### src/rtl/eth_rx_pkg.sv
// rtl/eth_rx_pkg.sv - shared types, constants and CRC-32 byte step for the RMII receive path
package eth_rx_pkg;

    typedef enum logic [2:0] {
        IDLE     = 3'd0,
        PREAMBLE = 3'd1,
        DATA     = 3'd2,
        CHECK    = 3'd3,
        DISCARD  = 3'd4
    } eth_rx_ctrl_state_t;

    localparam logic [1:0]  pPRE_DIBIT   = 2'b01;
    localparam logic [1:0]  pSFD_DIBIT   = 2'b11;
    localparam logic [31:0] pCRC_POLY    = 32'hEDB88320;
    localparam logic [31:0] pCRC_INIT    = 32'hFFFFFFFF;
    localparam logic [31:0] pCRC_RESIDUE = 32'hDEBB20E3;

    // Reflected CRC-32, data consumed LSB first as it arrives on the wire
    function automatic logic [31:0] crc32_byte(input logic [31:0] crc, input logic [7:0] data);
        logic [31:0] c;
        c = crc;
        for (int i = 0; i < 8; i++) begin
            if (c[0] ^ data[i]) begin
                c = (c >> 1) ^ pCRC_POLY;
            end else begin
                c = c >> 1;
            end
        end
        return c;
    endfunction

endpackage

### src/rtl/eth_rx_crc.sv
// rtl/eth_rx_crc.sv - byte-wide CRC-32 register with synchronous init
module eth_rx_crc
    import eth_rx_pkg::*;
(
    input  logic        Clk,
    input  logic        Rst,
    input  logic        Init,
    input  logic        En,
    input  logic [7:0]  Data,
    output logic [31:0] Crc
);

    always_ff @(posedge Clk) begin
        if (Rst || Init) begin
            Crc <= pCRC_INIT;
        end else if (En) begin
            Crc <= crc32_byte(Crc, Data);
        end
    end

endmodule

### src/rtl/eth_rx_ctrl.sv
// rtl/eth_rx_ctrl.sv - RMII receive control: preamble/SFD hunt, byte assembly, FCS and length check
// ETH_RX_FCS_STRIP_EN withholds the last four bytes of each frame so the FCS is never strobed.
module eth_rx_ctrl
    import eth_rx_pkg::*;
#(
    parameter int pMIN_FRAME_BYTES = 64,
    parameter int pMAX_FRAME_BYTES = 1518,
    parameter int pMIN_PRE_DIBITS  = 8
) (
    input  logic               Clk,
    input  logic               Rst,
    input  logic               Crs_Dv,
    input  logic [1:0]         Rxd,
    output logic [7:0]         Rx_Byte,
    output logic               Rx_Byte_Vld,
    output logic               Rx_SOP,
    output logic               Rx_EOP,
    output logic               Frame_Good,
    output logic               Frame_Bad,
    output logic [10:0]        Byte_Cnt,
    output eth_rx_ctrl_state_t Rx_Ctrl_FSM_State
);

    localparam int              PRE_W     = $clog2(pMIN_PRE_DIBITS + 1);
    localparam logic [PRE_W-1:0] PRE_MIN   = PRE_W'(pMIN_PRE_DIBITS);
    localparam logic [10:0]     MIN_BYTES = 11'(pMIN_FRAME_BYTES);
    localparam logic [10:0]     MAX_BYTES = 11'(pMAX_FRAME_BYTES);

    eth_rx_ctrl_state_t state, state_nxt;
    logic [PRE_W-1:0]   pre_cnt;
    logic [1:0]         dibit_idx;
    logic [5:0]         shift_byte;
    logic [7:0]         byte_q;
    logic               byte_done_q;
    logic [31:0]        crc;
    logic               crc_init, eop_set, good_set, bad_set, dibit_take;
    logic               byte_complete;
    logic [7:0]         new_byte;
`ifdef ETH_RX_FCS_STRIP_EN
    logic [3:0][7:0]    dly;
`endif

    assign Rx_Ctrl_FSM_State = state;
    assign byte_complete     = dibit_take && (dibit_idx == 2'd3);
    assign new_byte          = {Rxd, shift_byte};

    always_ff @(posedge Clk) begin
        if (Rst) begin
            state <= IDLE;
        end else begin
            state <= state_nxt;
        end
    end

    always_comb begin
        state_nxt  = state;
        crc_init   = 1'b0;
        eop_set    = 1'b0;
        good_set   = 1'b0;
        bad_set    = 1'b0;
        dibit_take = 1'b0;
        case (state)
            IDLE: begin
                if (Crs_Dv && Rxd == pPRE_DIBIT) state_nxt = PREAMBLE;
            end
            PREAMBLE: begin
                if (!Crs_Dv) begin
                    state_nxt = IDLE;
                end else if (Rxd == pSFD_DIBIT) begin
                    if (pre_cnt >= PRE_MIN) begin
                        state_nxt = DATA;
                        crc_init  = 1'b1;
                    end else begin
                        state_nxt = DISCARD;
                    end
                end else if (Rxd != pPRE_DIBIT) begin
                    state_nxt = IDLE;
                end
            end
            DATA: begin
                // Oversize wins over end of carrier so the frame reports exactly once
                if (Byte_Cnt > MAX_BYTES) begin
                    eop_set   = 1'b1;
                    bad_set   = 1'b1;
                    state_nxt = DISCARD;
                end else if (!Crs_Dv) begin
                    state_nxt = CHECK;
                end else begin
                    dibit_take = 1'b1;
                end
            end
            CHECK: begin
                eop_set   = 1'b1;
                state_nxt = IDLE;
                if (dibit_idx == 2'd0 && Byte_Cnt >= MIN_BYTES && crc == pCRC_RESIDUE) begin
                    good_set = 1'b1;
                end else begin
                    bad_set = 1'b1;
                end
            end
            DISCARD: begin
                if (!Crs_Dv) state_nxt = IDLE;
            end
            default: state_nxt = IDLE;
        endcase
    end

    always_ff @(posedge Clk) begin
        if (Rst) begin
            Rx_Byte     <= '0;
            Rx_Byte_Vld <= 1'b0;
            Rx_SOP      <= 1'b0;
            Rx_EOP      <= 1'b0;
            Frame_Good  <= 1'b0;
            Frame_Bad   <= 1'b0;
            Byte_Cnt    <= '0;
            pre_cnt     <= '0;
            dibit_idx   <= '0;
            shift_byte  <= '0;
            byte_q      <= '0;
            byte_done_q <= 1'b0;
`ifdef ETH_RX_FCS_STRIP_EN
            dly         <= '0;
`endif
        end else begin
            Rx_Byte_Vld <= 1'b0;
            Rx_SOP      <= 1'b0;
            Rx_EOP      <= eop_set;
            Frame_Good  <= good_set;
            Frame_Bad   <= bad_set;
            byte_done_q <= byte_complete;

            if (state == IDLE) begin
                pre_cnt   <= PRE_W'(1);
                dibit_idx <= '0;
                Byte_Cnt  <= '0;
            end else if (state == PREAMBLE && Crs_Dv && Rxd == pPRE_DIBIT && pre_cnt != PRE_MIN) begin
                pre_cnt <= pre_cnt + 1'b1;
            end

            if (dibit_take) begin
                dibit_idx  <= dibit_idx + 2'd1;
                shift_byte <= {Rxd, shift_byte[5:2]};
            end

            if (byte_complete) begin
                byte_q <= new_byte;
                if (Byte_Cnt != 11'h7FF) Byte_Cnt <= Byte_Cnt + 11'd1;
`ifdef ETH_RX_FCS_STRIP_EN
                // A byte only leaves once four newer bytes prove it is not FCS
                dly <= {dly[2:0], new_byte};
                if (Byte_Cnt >= 11'd4) begin
                    Rx_Byte     <= dly[3];
                    Rx_Byte_Vld <= 1'b1;
                    Rx_SOP      <= (Byte_Cnt == 11'd4);
                end
`else
                Rx_Byte     <= new_byte;
                Rx_Byte_Vld <= 1'b1;
                Rx_SOP      <= (Byte_Cnt == 11'd0);
`endif
            end
        end
    end

    eth_rx_crc u_crc (
        .Clk  (Clk),
        .Rst  (Rst),
        .Init (crc_init),
        .En   (byte_done_q),
        .Data (byte_q),
        .Crc  (crc)
    );

endmodule

### config.mk
export PLATFORM = ihp-sg13g2
export DESIGN_NAME = eth_rx_ctrl
export DESIGN_NICKNAME = d
export VERILOG_FILES = /design/src/rtl/eth_rx_pkg.sv /design/src/rtl/eth_rx_crc.sv /design/src/rtl/eth_rx_ctrl.sv
export SDC_FILE = /design/constraint.sdc
export NUM_CORES = 1
export LEC_CHECK = 0
export BUFFER_PORTS_ARGS = -buffer_cell sg13g2_buf_2
export CORE_MARGIN = 24
export CORE_UTILIZATION = 30
export DETAILED_ROUTE_END_ITERATION = 12
export PLACE_DENSITY_LB_ADDON = 0.05
export SYNTH_ARGS = -nofsm -noshare
export SYNTH_HDL_FRONTEND = slang
export SYNTH_SLANG_ARGS = --single-unit
### constraint.sdc
create_clock -name Clk -period 3.1 [get_ports Clk]
set_input_delay 0.31 -clock Clk [delete_from_list [all_inputs] [get_ports Clk]]
set_output_delay 0.31 -clock Clk [all_outputs]
set_load 0.02 [all_outputs]
Word-level counts from Yosys, hierarchy flattened
Index checks and enable logic that the tools add are counted.
- word-level logic and storage cells: 121
- flip-flop bits (word level): 72
- input bits: 5
- output and inout bits: 27
- bitwise logic cells: 18
- magnitude comparators: 3
- reductions and logical operators: 17
- mux-type cells: 51
- $add $sub $neg: 3
- equality and inequality tests: 15
- operators by type and width (operator ; count):
    $mux W32 ; 22
    $not A13 Y14 ; 8
    $mux W11 ; 3
    $eq A32 B32 Y1 const B ; 1
    $mux W3 ; 8
    $mux W1 ; 13
    $pmux W3 S4 ; 1
    $add A11 B1 Y11 const B ; 1
    $ge A11 B7 Y1 const B ; 1
    $gt A11 B11 Y1 const B ; 1
    $logic_not A11 Y1 ; 1
    $ne A11 B11 Y1 const B ; 1
    $ne A4 B4 Y1 const B ; 2
    $xor A1 B1 Y1 ; 8
    $logic_and A1 B1 Y1 ; 7
    $eq A3 B2 Y1 const B ; 2
    $reduce_or A2 Y1 ; 3
    $add A4 B1 Y4 const B ; 1
    $eq A2 B2 Y1 const B ; 2
    $ge A4 B4 Y1 const B ; 1
    $mux W2 ; 2
    $ne A2 B2 Y1 const B ; 2
    $pmux W1 S2 ; 2
    $reduce_and A4 Y1 ; 1
    11 further kinds ; 13

Logic depth before layout (Yosys ltp)
Gate-level depths: netlist of run 1.
- depth in word-level cells: 33
- mapped depth: 8
- depth with buffers taken out: 5

Cells and area by module
Synthesis of run 1 repeated with hierarchy kept, for this count alone.
- cell total of the unflattened synthesis: 449
- area, all modules: 7246.5 sq um
- by module, submodules not included (module ; cells an instance ; sequential area each (sq um) ; instances ; area each (sq um)):
    eth_rx_ctrl ; 241 ; 1910.6 ; 1 ; 3752.1
    eth_rx_crc ; 208 ; 1567.6 ; 1 ; 3494.3

Least setup slack after synthesis of run 1
OpenSTA, ideal clock, no wires.
- path type: reg2reg
- start point: register byte_q[1]
- end point: register u_crc.Crc[24]
- library setup time: 0.130 ns
- setup slack: 1.675 ns
- required time: 2.970 ns
- cell stages (with the launch flop): 7
- period minus slack after synthesis: 1.425 ns
- path buffers: 1
- arrival: 1.295 ns
- path through: dfrbpq_1 xnor2_1 xnor2_1 buf_8 xnor2_1 mux2_2 nor3_1
- word-level cells in the longest chain between the ends: 24
- elaborated cells on any way between the ends: 25
- classes of those cells: mux (19); bitwise (6)
- ends and longest elaborated chain (what ; RTL line ; source):
    from (decl) ; eth_rx_ctrl.sv:33 ; logic [7:0] byte_q;
    from (signal assigned) ; eth_rx_ctrl.sv:147 ; byte_q <= new_byte;
    $xor A1 B1 Y1 * ; eth_rx_pkg.sv:23 ; if (c[0] ^ data[i]) begin
    $mux W32 * ; eth_rx_pkg.sv:23 ;
    $mux W32 * ; eth_rx_crc.sv:16 ; end else if (En) begin
    $mux W32 * ; eth_rx_crc.sv:14 ; if (Rst || Init) begin
    $not A13 Y14 (no line) ; - ;
    $mux W32 * ; eth_rx_pkg.sv:23 ;
    $mux W32 * ; eth_rx_crc.sv:16 ;
    $mux W32 * ; eth_rx_crc.sv:14 ;
    (+8 left out) ; - ;
    $mux W32 * ; eth_rx_pkg.sv:23 ;
    $mux W32 * ; eth_rx_crc.sv:16 ;
    $mux W32 * ; eth_rx_crc.sv:14 ;
    $mux W32 * ; eth_rx_pkg.sv:23 ;
    $mux W32 * ; eth_rx_crc.sv:16 ;
    $mux W32 * ; eth_rx_crc.sv:14 ;
    $not A13 Y14 (no line) ; - ;
    $mux W32 * ; eth_rx_pkg.sv:23 ;
    to (signal assigned) ; eth_rx_crc.sv:15 ; Crc <= pCRC_INIT;
    to (signal assigned) ; eth_rx_crc.sv:17 ; Crc <= crc32_byte(Crc, Data);
    to (decl) ; eth_rx_crc.sv:10 ; output logic [31:0] Crc
Every way passes the cells marked *; elsewhere a longest branch is shown, timed or not. The select of a mux whose other input is x is not followed.
A chain may end at the register's enable or synchronous reset.

Worst setup path after layout of run 1
Same ends and word-level chain as after synthesis.

==> impl_results.md, run 1 <==
- Seq/Total Area, Yosys: 0.457
- Clock root cell: buf_8
- Critical Path RT: 3.27 ns
- Final hold vios: 0
- Crit start category: flop
- Setup TNS: 0 ns
- Psw: 0.389 mW
- Clk Latency, worst-skew pair: 0.30 ns
- Mapped Area: 7610 sq um
- CTS max path bufs: 2
- PortBufs: 31
- Netlist cell types: 33
- Hpwl dp: 12100 microns
- Ports: 32
- Count of state elements after synthesis: 71
- Global-route wire length before repair: 24100 microns
- Starting Density: 0.309
- Int Pwr: 1.99 mW
- Count leader, synth: dfrbpq_1
- Post-CTS setup buffers: 0
- Synth top area share: 0.457
- Final Non-Filler Cells: 601
- Critical Path AT: 2.02 ns
- Clock sink count: 71
- Share of power burned in combinational logic: 0.031
- Failing checks: max-fanout violations
- Result of the run: complete, but fails checks
- Cell area power density: 260 nW/um^2
- Final Cycle Share: 0.599
- DR DRC count: 0
- TAP cells: 0
- Setup violators final: 0
- Clock network fraction of total power: 0.467
- Largest net degree at the start of global routing: 17
- Max cap viols: 0
- Pre-CTS setup slack: 1.21 ns
- Hold Path Class: in2reg
- Max VDD drop: 3.46 mV
- DR iter-0 viols: 130
- Vias in the first global route: 3631
- Worst-path clk slew: 0.03 ns
- Synth area leaders: dfrbpq_1, xnor2_1, nand2_1, a21oi_1, xor2_1
- Fin nets: 599
- Slew Viols, Final: 0
- Core region area: 24600 sq um
- Clk_skew: 0.00364 ns
- Max-slew headroom: 0.814
- Actual slew at the worst max-slew pin: 0.467 ns
- Resized Gates After CTS: 0
- Pleak: 1010 nW
- Period minus WS final: 1.86 ns
- CTS H-tree lvls: 4
- Worst Path Max Fanout: 8
- Die area: 43000 sq um
- Die W: 207 microns
- Sequential Power Share: 0.502
- Net switching fraction of the power: 0.163
- Cts hold-fix bufs: 0
- Post-synthesis instance total: 474
- Post-route ant nets: 0
- CTS tree: built
- FP Rows: 41
- Die height: 207 microns
- Synth warnings: 1
- Via density: 5.56
- Total GRT Usage: 0.0507
- Ratio of cells with drive above 1 in the final layout: 0.0865
- Vias: 3343
- Drt pass-1 iters: 4
- TritonCTS Buffers: 17
- Initial antenna violation count: 0
- GPL Wtd Cong: 0.480
- Fmax: 0.539 GHz
- Max-fanout violation count: 1
- Diode count: 0
- Largest area contributor in the netlist: dfrbpq_1
- RSZ-0062 raised after global routing: no
- Total global routing overflow: 0
- Endpoint class of the critical path: flop
- Total wire length: 15500 microns
- Area grow syn2layout: 20.4%
- Primary FF master, synth: dfrbpq_1
- Critical path class: reg2reg
- Top cells by count, synth: dfrbpq_1, xnor2_1, nand2_1
- Setup ws final: 1.24 ns
- Detailed-route wire length per cell: 25.8 microns
- Avg Synthesized Cell Area: 16.1 sq um
- Placed Cells: 575
[per-stage QoR]
stage	util	total power, mW	cell area [sq um]	hold slack [ns]
floorplan	-	1.26	8120	0.278
global placement	0.340	1.28	8360	0.292
detailed placement	0.340	1.28	8360	0.306
CTS	0.372	2.41	9160	0.175
global route	0.372	2.46	9160	0.182
finish	0.372	2.38	9160	0.191
[final cells by class]
cell class                 count  area [sq um]
fill                        1595         15500
inverter                      21           116
timing repair buffer          62           506
clock inverter                 9          49.0
tie                           71           515
sequential                    71          3480
multi-input combinational    350          3750
clock buffer                  17           749
[layout by cell type, fill, tap and decap left out, types with 15 or more instances in the layout]
cell type / instances
o21ai_1: 25
dfrbpq_1: 71
nor4_1: 16
xor2_1: 17
nor2_1: 28
tiehi: 71
buf_2: 31
xnor2_1: 52
nor2b_1: 15
nand3_1: 20
buf_16: 16
a21oi_1: 32
buf_1: 31
inv_1: 29
nand2_1: 44
[cell families after synthesis]
logic type             Yosys count  share of synthesized area
flip-flops                      71                      0.457
other                            1                   0.000953
multiplexers                    12                     0.0291
AO/OA/AOI/OAI                   82                      0.110
AND/OR/NAND/NOR                187                      0.222
buffers and inverters           52                     0.0498
XOR/XNOR                        69                      0.132
[registers in the layout (all words and copies together) (netlist names), 2 cells and up]
name	cells
Byte_Cnt	11
Rx_Ctrl_FSM_State	3
byte_q	8
dibit_idx	2
pre_cnt	4
shift_byte	6
u_crc.Crc	32
[metal layers]
layer,global-route usage,wire (microns),vias to the layer above,part of all wire
Metal1,-,-,1849,-
Metal2,0.116,7910,1469,0.51
Metal4,0,130,0,0.0084
Metal5,0,0,-,0
Metal3,0.0893,7440,25,0.48
[power groups by stage]
stage,logic (mW),registers (mW),clock network [mW]
2_1_floorplan,0.0532,1.20,0
3_3_place_gp,0.0748,1.20,0
3_5_place_dp,0.0741,1.20,0
4_1_cts,0.0744,1.19,1.14
5_1_grt,0.0844,1.19,1.18
6_report,0.0747,1.19,1.11
[worst max-delay path: stages, from the launching register on]
cell	delay (ns)
dfrbpq_1	0.20
xnor2_1	0.29
xnor2_1	0.48
xnor2_1	0.41
mux2_2	0.25
nor3_1	0.10
[worst paths after layout]
check	cells after the start	slack (ns)	end	from
hold reg to reg	2	0.31	shift_byte[0]	shift_byte[0]
setup reg to reg	5	1.24	u_crc.Crc[24]	byte_q[1]
hold / removal	2	0.19	pre_cnt[0]	Rst
setup / recovery	5	1.24	u_crc.Crc[24]	byte_q[1]
Power figures use the tool's default switching activity.
==> run 2, diff against run 1 <==
clock period = 1.7 ns   (was 3.1 ns; I/O delays follow)
==> impl_results.md, run 2 (synthesis gave the netlist of run 1 again) <==
- Result of the run: complete, but fails checks
- Failing checks: max-fanout violations
- Filler cells: 1603
- Max-slew headroom: 0.850
- Diode count: 0
- Slew Viols, Final: 0
- Critical Path RT: 1.87 ns
- Clk_skew: 0.00570 ns
- WHS: 0.0965 ns
- Crit-path slowest cell: a21oi_1
- Cell area power density: 466 nW/um^2
- Worst Path Max Fanout: 8
- Max-fanout violation count: 1
- Pre-CTS setup slack: 0.160 ns
- GPL Wtd Cong: 0.475
- Final hold vios: 0
- FP Rows: 41
- Largest regs: u_crc.Crc (32), Byte_Cnt (11), byte_q (8)
- Total global routing overflow: 0
- Endpoint class of the critical path: flop
- Worst r2r path cells: 7
- TAP cells: 0
- Die height: 207 microns
- Setup TNS: 0 ns
- Slowest stage delay, CP: 0.32 ns
- Fin area: 9340 sq um
- Max cap viols: 0
- Fin nets: 618
- DR iter-0 viols: 159
- Detailed-route wire length per cell: 25.7 microns
- Clk Latency, worst-skew pair: 0.30 ns
- CP Buf/Inv Count: 2
- Critical Path AT: 1.69 ns
- Drt pass-1 iters: 4
- Area grow syn2layout: 22.6%
- Die area: 43000 sq um
- Net switching fraction of the power: 0.165
- Die W: 207 microns
- Hold Path Class: in2reg
- CP Cell Sequence: nand2b_1, or4_1, a21oi_1, buf_8, buf_2, nand3_1, a21oi_1
- CTS H-tree lvls: 4
- Ratio of cells with drive above 1 in the final layout: 0.0968
- Reg2reg start: Rx_Ctrl_FSM_State[2]
- Cell family with most CP delay: simple AND/OR/NAND/NOR gates
- Via density: 5.61
- Total wire length: 15900 microns
- Clock root cell: buf_8
- Initial antenna violation count: 0
- Clock network fraction of total power: 0.468
- Pleak: 996 nW
- Setup ws final: 0.180 ns
- Period minus WS final: 1.52 ns
- HP Start: Rxd[1]
- Post-CTS setup buffers: 0
- Multi-input logic area: 3750 sq um
- CTS max path bufs: 2
- R2R Path End: byte_q[3]
- Sequential Power Share: 0.500
- Crit start category: flop
- Most frequent CP cell: a21oi_1
- Register area: 3480 sq um
- Commonest non-fill, non-tap cells in the layout: dfrbpq_1, tiehi, xnor2_1, nand2_1, buf_1
- Vias: 3478
- Share of power burned in combinational logic: 0.032
- Max VDD drop: 4.52 mV
- Actual slew at the worst max-slew pin: 0.376 ns
- Total GRT Usage: 0.0519
- Vias in the first global route: 3627
- Clock sink count: 71
- Hold depth: 3
- TritonCTS Buffers: 17
- PortBufs: 31
- Largest register FFs: 32
- Worst-path clk slew: 0.03 ns
- Register with the most flip-flops: u_crc.Crc
- Setup violators final: 0
- CTS tree: built
- Largest net degree at the start of global routing: 17
- RSZ-0062 raised after global routing: no
- Pwr Total: 4.35 mW
- Reg2Reg Setup Slack: 0.18 ns
- Core region area: 24600 sq um
- Cell Area, Placed: 8540 sq um
- Starting Density: 0.309
- Post-route ant nets: 0
- Worst Hold Endpoint: shift_byte[5]
- Cts hold-fix bufs: 0
- Int Pwr: 3.63 mW
- Critical path class: reg2reg
- DR DRC count: 0
- Resized Gates After CTS: 0
- Psw: 0.718 mW
- Hpwl dp: 12700 microns
- Global-route wire length before repair: 24500 microns
- Final Cycle Share: 0.894
- Ports: 32
- Fmax: 0.658 GHz
[run 2: changes by cell type in the layout (fill, tap and decap cells not counted), sizes merged]
cell	delta
buf	+19
[run 2: worst max path at each step]
stage	slack, ns	depth (start not counted)	end	start
CTS	0.14	7	byte_q[1]	Rx_Ctrl_FSM_State[2]
floorplan	0.27	6	u_crc.Crc[24]	byte_q[1]
finish	0.18	7	byte_q[3]	Rx_Ctrl_FSM_State[2]
global placement	0.23	5	u_crc.Crc[18]	byte_q[2]
global route	0.02	7	byte_q[1]	Rx_Ctrl_FSM_State[2]
detailed placement	0.16	7	byte_q[1]	Rx_Ctrl_FSM_State[2]
[run 2: power groups by stage]
stage          Sequential (mW)  Combinational (mW)  Clock [mW]
2_1_floorplan             2.19              0.0971           0
3_3_place_gp              2.19               0.140           0
3_5_place_dp              2.19               0.139           0
4_1_cts                   2.18               0.140        2.08
5_1_grt                   2.18               0.158        2.16
6_report                  2.18               0.140        2.03
[run 2: through the flow]
stage	utilization	instances
2_1_floorplan	-	544
3_3_place_gp	0.347	594
3_5_place_dp	0.347	594
4_1_cts	0.379	620
5_1_grt	0.379	620
6_report	0.379	620
[run 2: cell type report]
cell class                      instances  area share
Tie cell                               71      0.0552
Clock inverter                          9     0.00525
Sequential cell                        71       0.373
Clock buffer                           17      0.0803
Inverter                               21      0.0124
Multi-Input combinational cell        350       0.402
Timing Repair Buffer                   81      0.0727
[run 2: worst min-delay path, stage by stage]
cell and delay, ns:
buf_2 0.09, nand2_1 0.05, a21oi_1 0.05
[run 2: metal layers]
layer   wire length, microns  GRT usage  part of all wire  vias up
Metal2                  7860      0.117              0.49     1554
Metal4                   170          0             0.011        0
Metal1                     -          -                 -     1893
Metal5                     0          0                 0        -
Metal3                  7880     0.0925              0.50       31
==> run 3, diff against run 2 <==
clock period = 1.35 ns   (was 1.7 ns; I/O delays follow)
==> impl_results.md, run 3 (synthesis gave the netlist of run 1 again) <==
- Setup violators final: 0
- Pleak: 972 nW
- Largest net degree at the start of global routing: 17
- Global-route wire length before repair: 25000 microns
- Failing checks: max-fanout violations
- Final hold vios: 0
- Psw: 0.919 mW
- Register with the most flip-flops: u_crc.Crc
- Period minus WS final: 1.29 ns
- Worst r2r path cells: 6
- R2R Path End: u_crc.Crc[18]
- Setup TNS: 0 ns
- DR DRC count: 0
- Critical Path RT: 1.53 ns
- HP Start: Rst
- Clock sink count: 71
- Die W: 207 microns
- Hold depth: 2
- Worst-path clk slew: 0.03 ns
- Vias in the first global route: 3790
- TAP cells: 0
- CTS max path bufs: 2
- CTS H-tree lvls: 4
- Slowest stage delay, CP: 0.23 ns
- Actual slew at the worst max-slew pin: 0.285 ns
- Total GRT Usage: 0.0529
- Reg2reg start: u_crc.Crc[0]
- Fin nets: 658
- Crit-path slowest cell: xor2_1
- WHS: 0.0474 ns
- CTS tree: built
- Reg2Reg Setup Slack: 0.06 ns
- Leading cell type in the layout, fill and taps excluded: buf_1
- Int Pwr: 4.62 mW
- Starting Density: 0.309
- Cell family with most CP delay: XOR/XNOR gates
- Clk_skew: 0.00488 ns
- Slew Viols, Final: 0
- Critical Path AT: 1.47 ns
- Fmax: 0.776 GHz
- Worst Path Max Fanout: 3
- Commonest non-fill, non-tap cells in the layout: buf_1, tiehi, dfrbpq_1, xnor2_1, buf_2
- Final Cycle Share: 0.955
- Ports: 32
- Detailed-route wire length per cell: 24.5 microns
- Endpoint class of the critical path: flop
- Net switching fraction of the power: 0.166
- Critical path class: reg2reg
- Share of power burned in combinational logic: 0.033
- Max cap viols: 0
- FP Rows: 41
- Ratio of cells with drive above 1 in the final layout: 0.123
- Clock root cell: buf_8
- Core region area: 24600 sq um
- Via density: 5.43
- Clk Latency, worst-skew pair: 0.30 ns
- Post-route ant nets: 0
- Crit start category: flop
- GPL Wtd Cong: 0.474
- Max-slew headroom: 0.886
- Initial antenna violation count: 0
- Most frequent CP cell: xnor2_1
- Cts hold-fix bufs: 0
- Hpwl dp: 13000 microns
- Vias: 3614
- Filler cells: 1588
- Total global routing overflow: 0
- Sequential Power Share: 0.494
- Die height: 207 microns
- Die area: 43000 sq um
- Largest regs: u_crc.Crc (32), Byte_Cnt (11), byte_q (8)
- Drt pass-1 iters: 4
- Hold Path Class: in2reg
- CP Buf/Inv Count: 1
- Worst Hold Endpoint: Byte_Cnt[3]
- PortBufs: 31
- DR iter-0 viols: 210
- Total wire length: 16300 microns
- Area grow syn2layout: 28.1%
- Cell area power density: 568 nW/um^2
- Largest register FFs: 32
- CP Cell Sequence: xnor2_1, xor2_1, buf_1, xnor2_1, xnor2_1, a21o_1
- Max-fanout violation count: 1
- RSZ-0062 raised after global routing: yes
- Diode count: 0
- Result of the run: complete, but fails checks
- TritonCTS Buffers: 17
- Clock network fraction of total power: 0.473
- Max VDD drop: 10.9 mV
==> run 3: changes by cell type in the layout (fill, tap and decap cells not counted) <==
cell      delta
nor3_1       -3
buf_4        +2
a21oi_1      -2
dfrbpq_2     +2
a21oi_2      +2
buf_1       +32
nor4_1       -2
dfrbpq_1     -2
nor3_2       +3
nor4_2       +2
buf_2       +11
==> run 3: stage by stage <==
step / area (sq um) / power [mW] / std cells / worst slack [ns] / utilization
after floorplan: 8150 / 2.88 / 544 / -0.0169 / -
after detailed placement: 8810 / 2.94 / 625 / 0.0205 / 0.358
after CTS: 9650 / 5.59 / 656 / 0.0127 / 0.392
final: 9750 / 5.54 / 665 / 0.0612 / 0.396
after global placement: 8810 / 2.94 / 625 / 0.0183 / 0.358
after global routing: 9750 / 5.71 / 665 / -0.0100 / 0.396
==> run 3: metal layers <==
| metal | vias up | track usage | wire length [microns] |
|---|---|---|---|
| Metal4 | 0 | 0 | 67 |
| Metal3 | 29 | 0.0948 | 8020 |
| Metal2 | 1603 | 0.119 | 8180 |
| Metal5 | - | 0 | 0 |
| Metal1 | 1982 | - | - |
==> run 3: final cells by class <==
type	count	area, sq um	share of cell area
Clock inverter	9	49.0	0.00502
Multi-Input combinational cell	350	3800	0.390
Inverter	21	116	0.0119
Clock buffer	22	786	0.0805
Tie cell	71	515	0.0528
Sequential cell	71	3480	0.357
Timing Repair Buffer	121	1000	0.103
==> run 3: how the worst max path moves through the flow <==
stage                         start             to  slack [ns]  depth (start not counted)
6_report               u_crc.Crc[0]  u_crc.Crc[18]        0.06                          6
5_1_grt        Rx_Ctrl_FSM_State[1]      byte_q[1]       -0.01                          7
4_1_cts                   byte_q[1]  u_crc.Crc[18]        0.01                          7
3_5_place_dp           u_crc.Crc[3]  u_crc.Crc[23]        0.02                          5
3_3_place_gp           u_crc.Crc[3]  u_crc.Crc[20]        0.02                          5
2_1_floorplan             byte_q[1]  u_crc.Crc[24]       -0.02                          6
==> run 3: power groups by stage <==
| stage | Clock, mW | Combinational (mW) | Sequential [mW] |
|---|---|---|---|
| global route | 2.76 | 0.207 | 2.74 |
| finish | 2.62 | 0.185 | 2.74 |
| detailed placement | 0 | 0.185 | 2.76 |
| global placement | 0 | 0.184 | 2.76 |
| floorplan | 0 | 0.122 | 2.76 |
| CTS | 2.67 | 0.185 | 2.74 |
==> run 3: worst register-to-register path, stage delays in order, from the launching register on <==
cell and delay [ns]:
dfrbpq_1 0.21, xnor2_1 0.17, xor2_1 0.23, buf_1 0.15
xnor2_1 0.17, xnor2_1 0.13, a21o_1 0.11
==> run 3: timing repair <==
item                       in CTS  in global routing
setup buffers                   0                  9
gates resized for setup         0                  8
setup endpoints to repair       0                 40
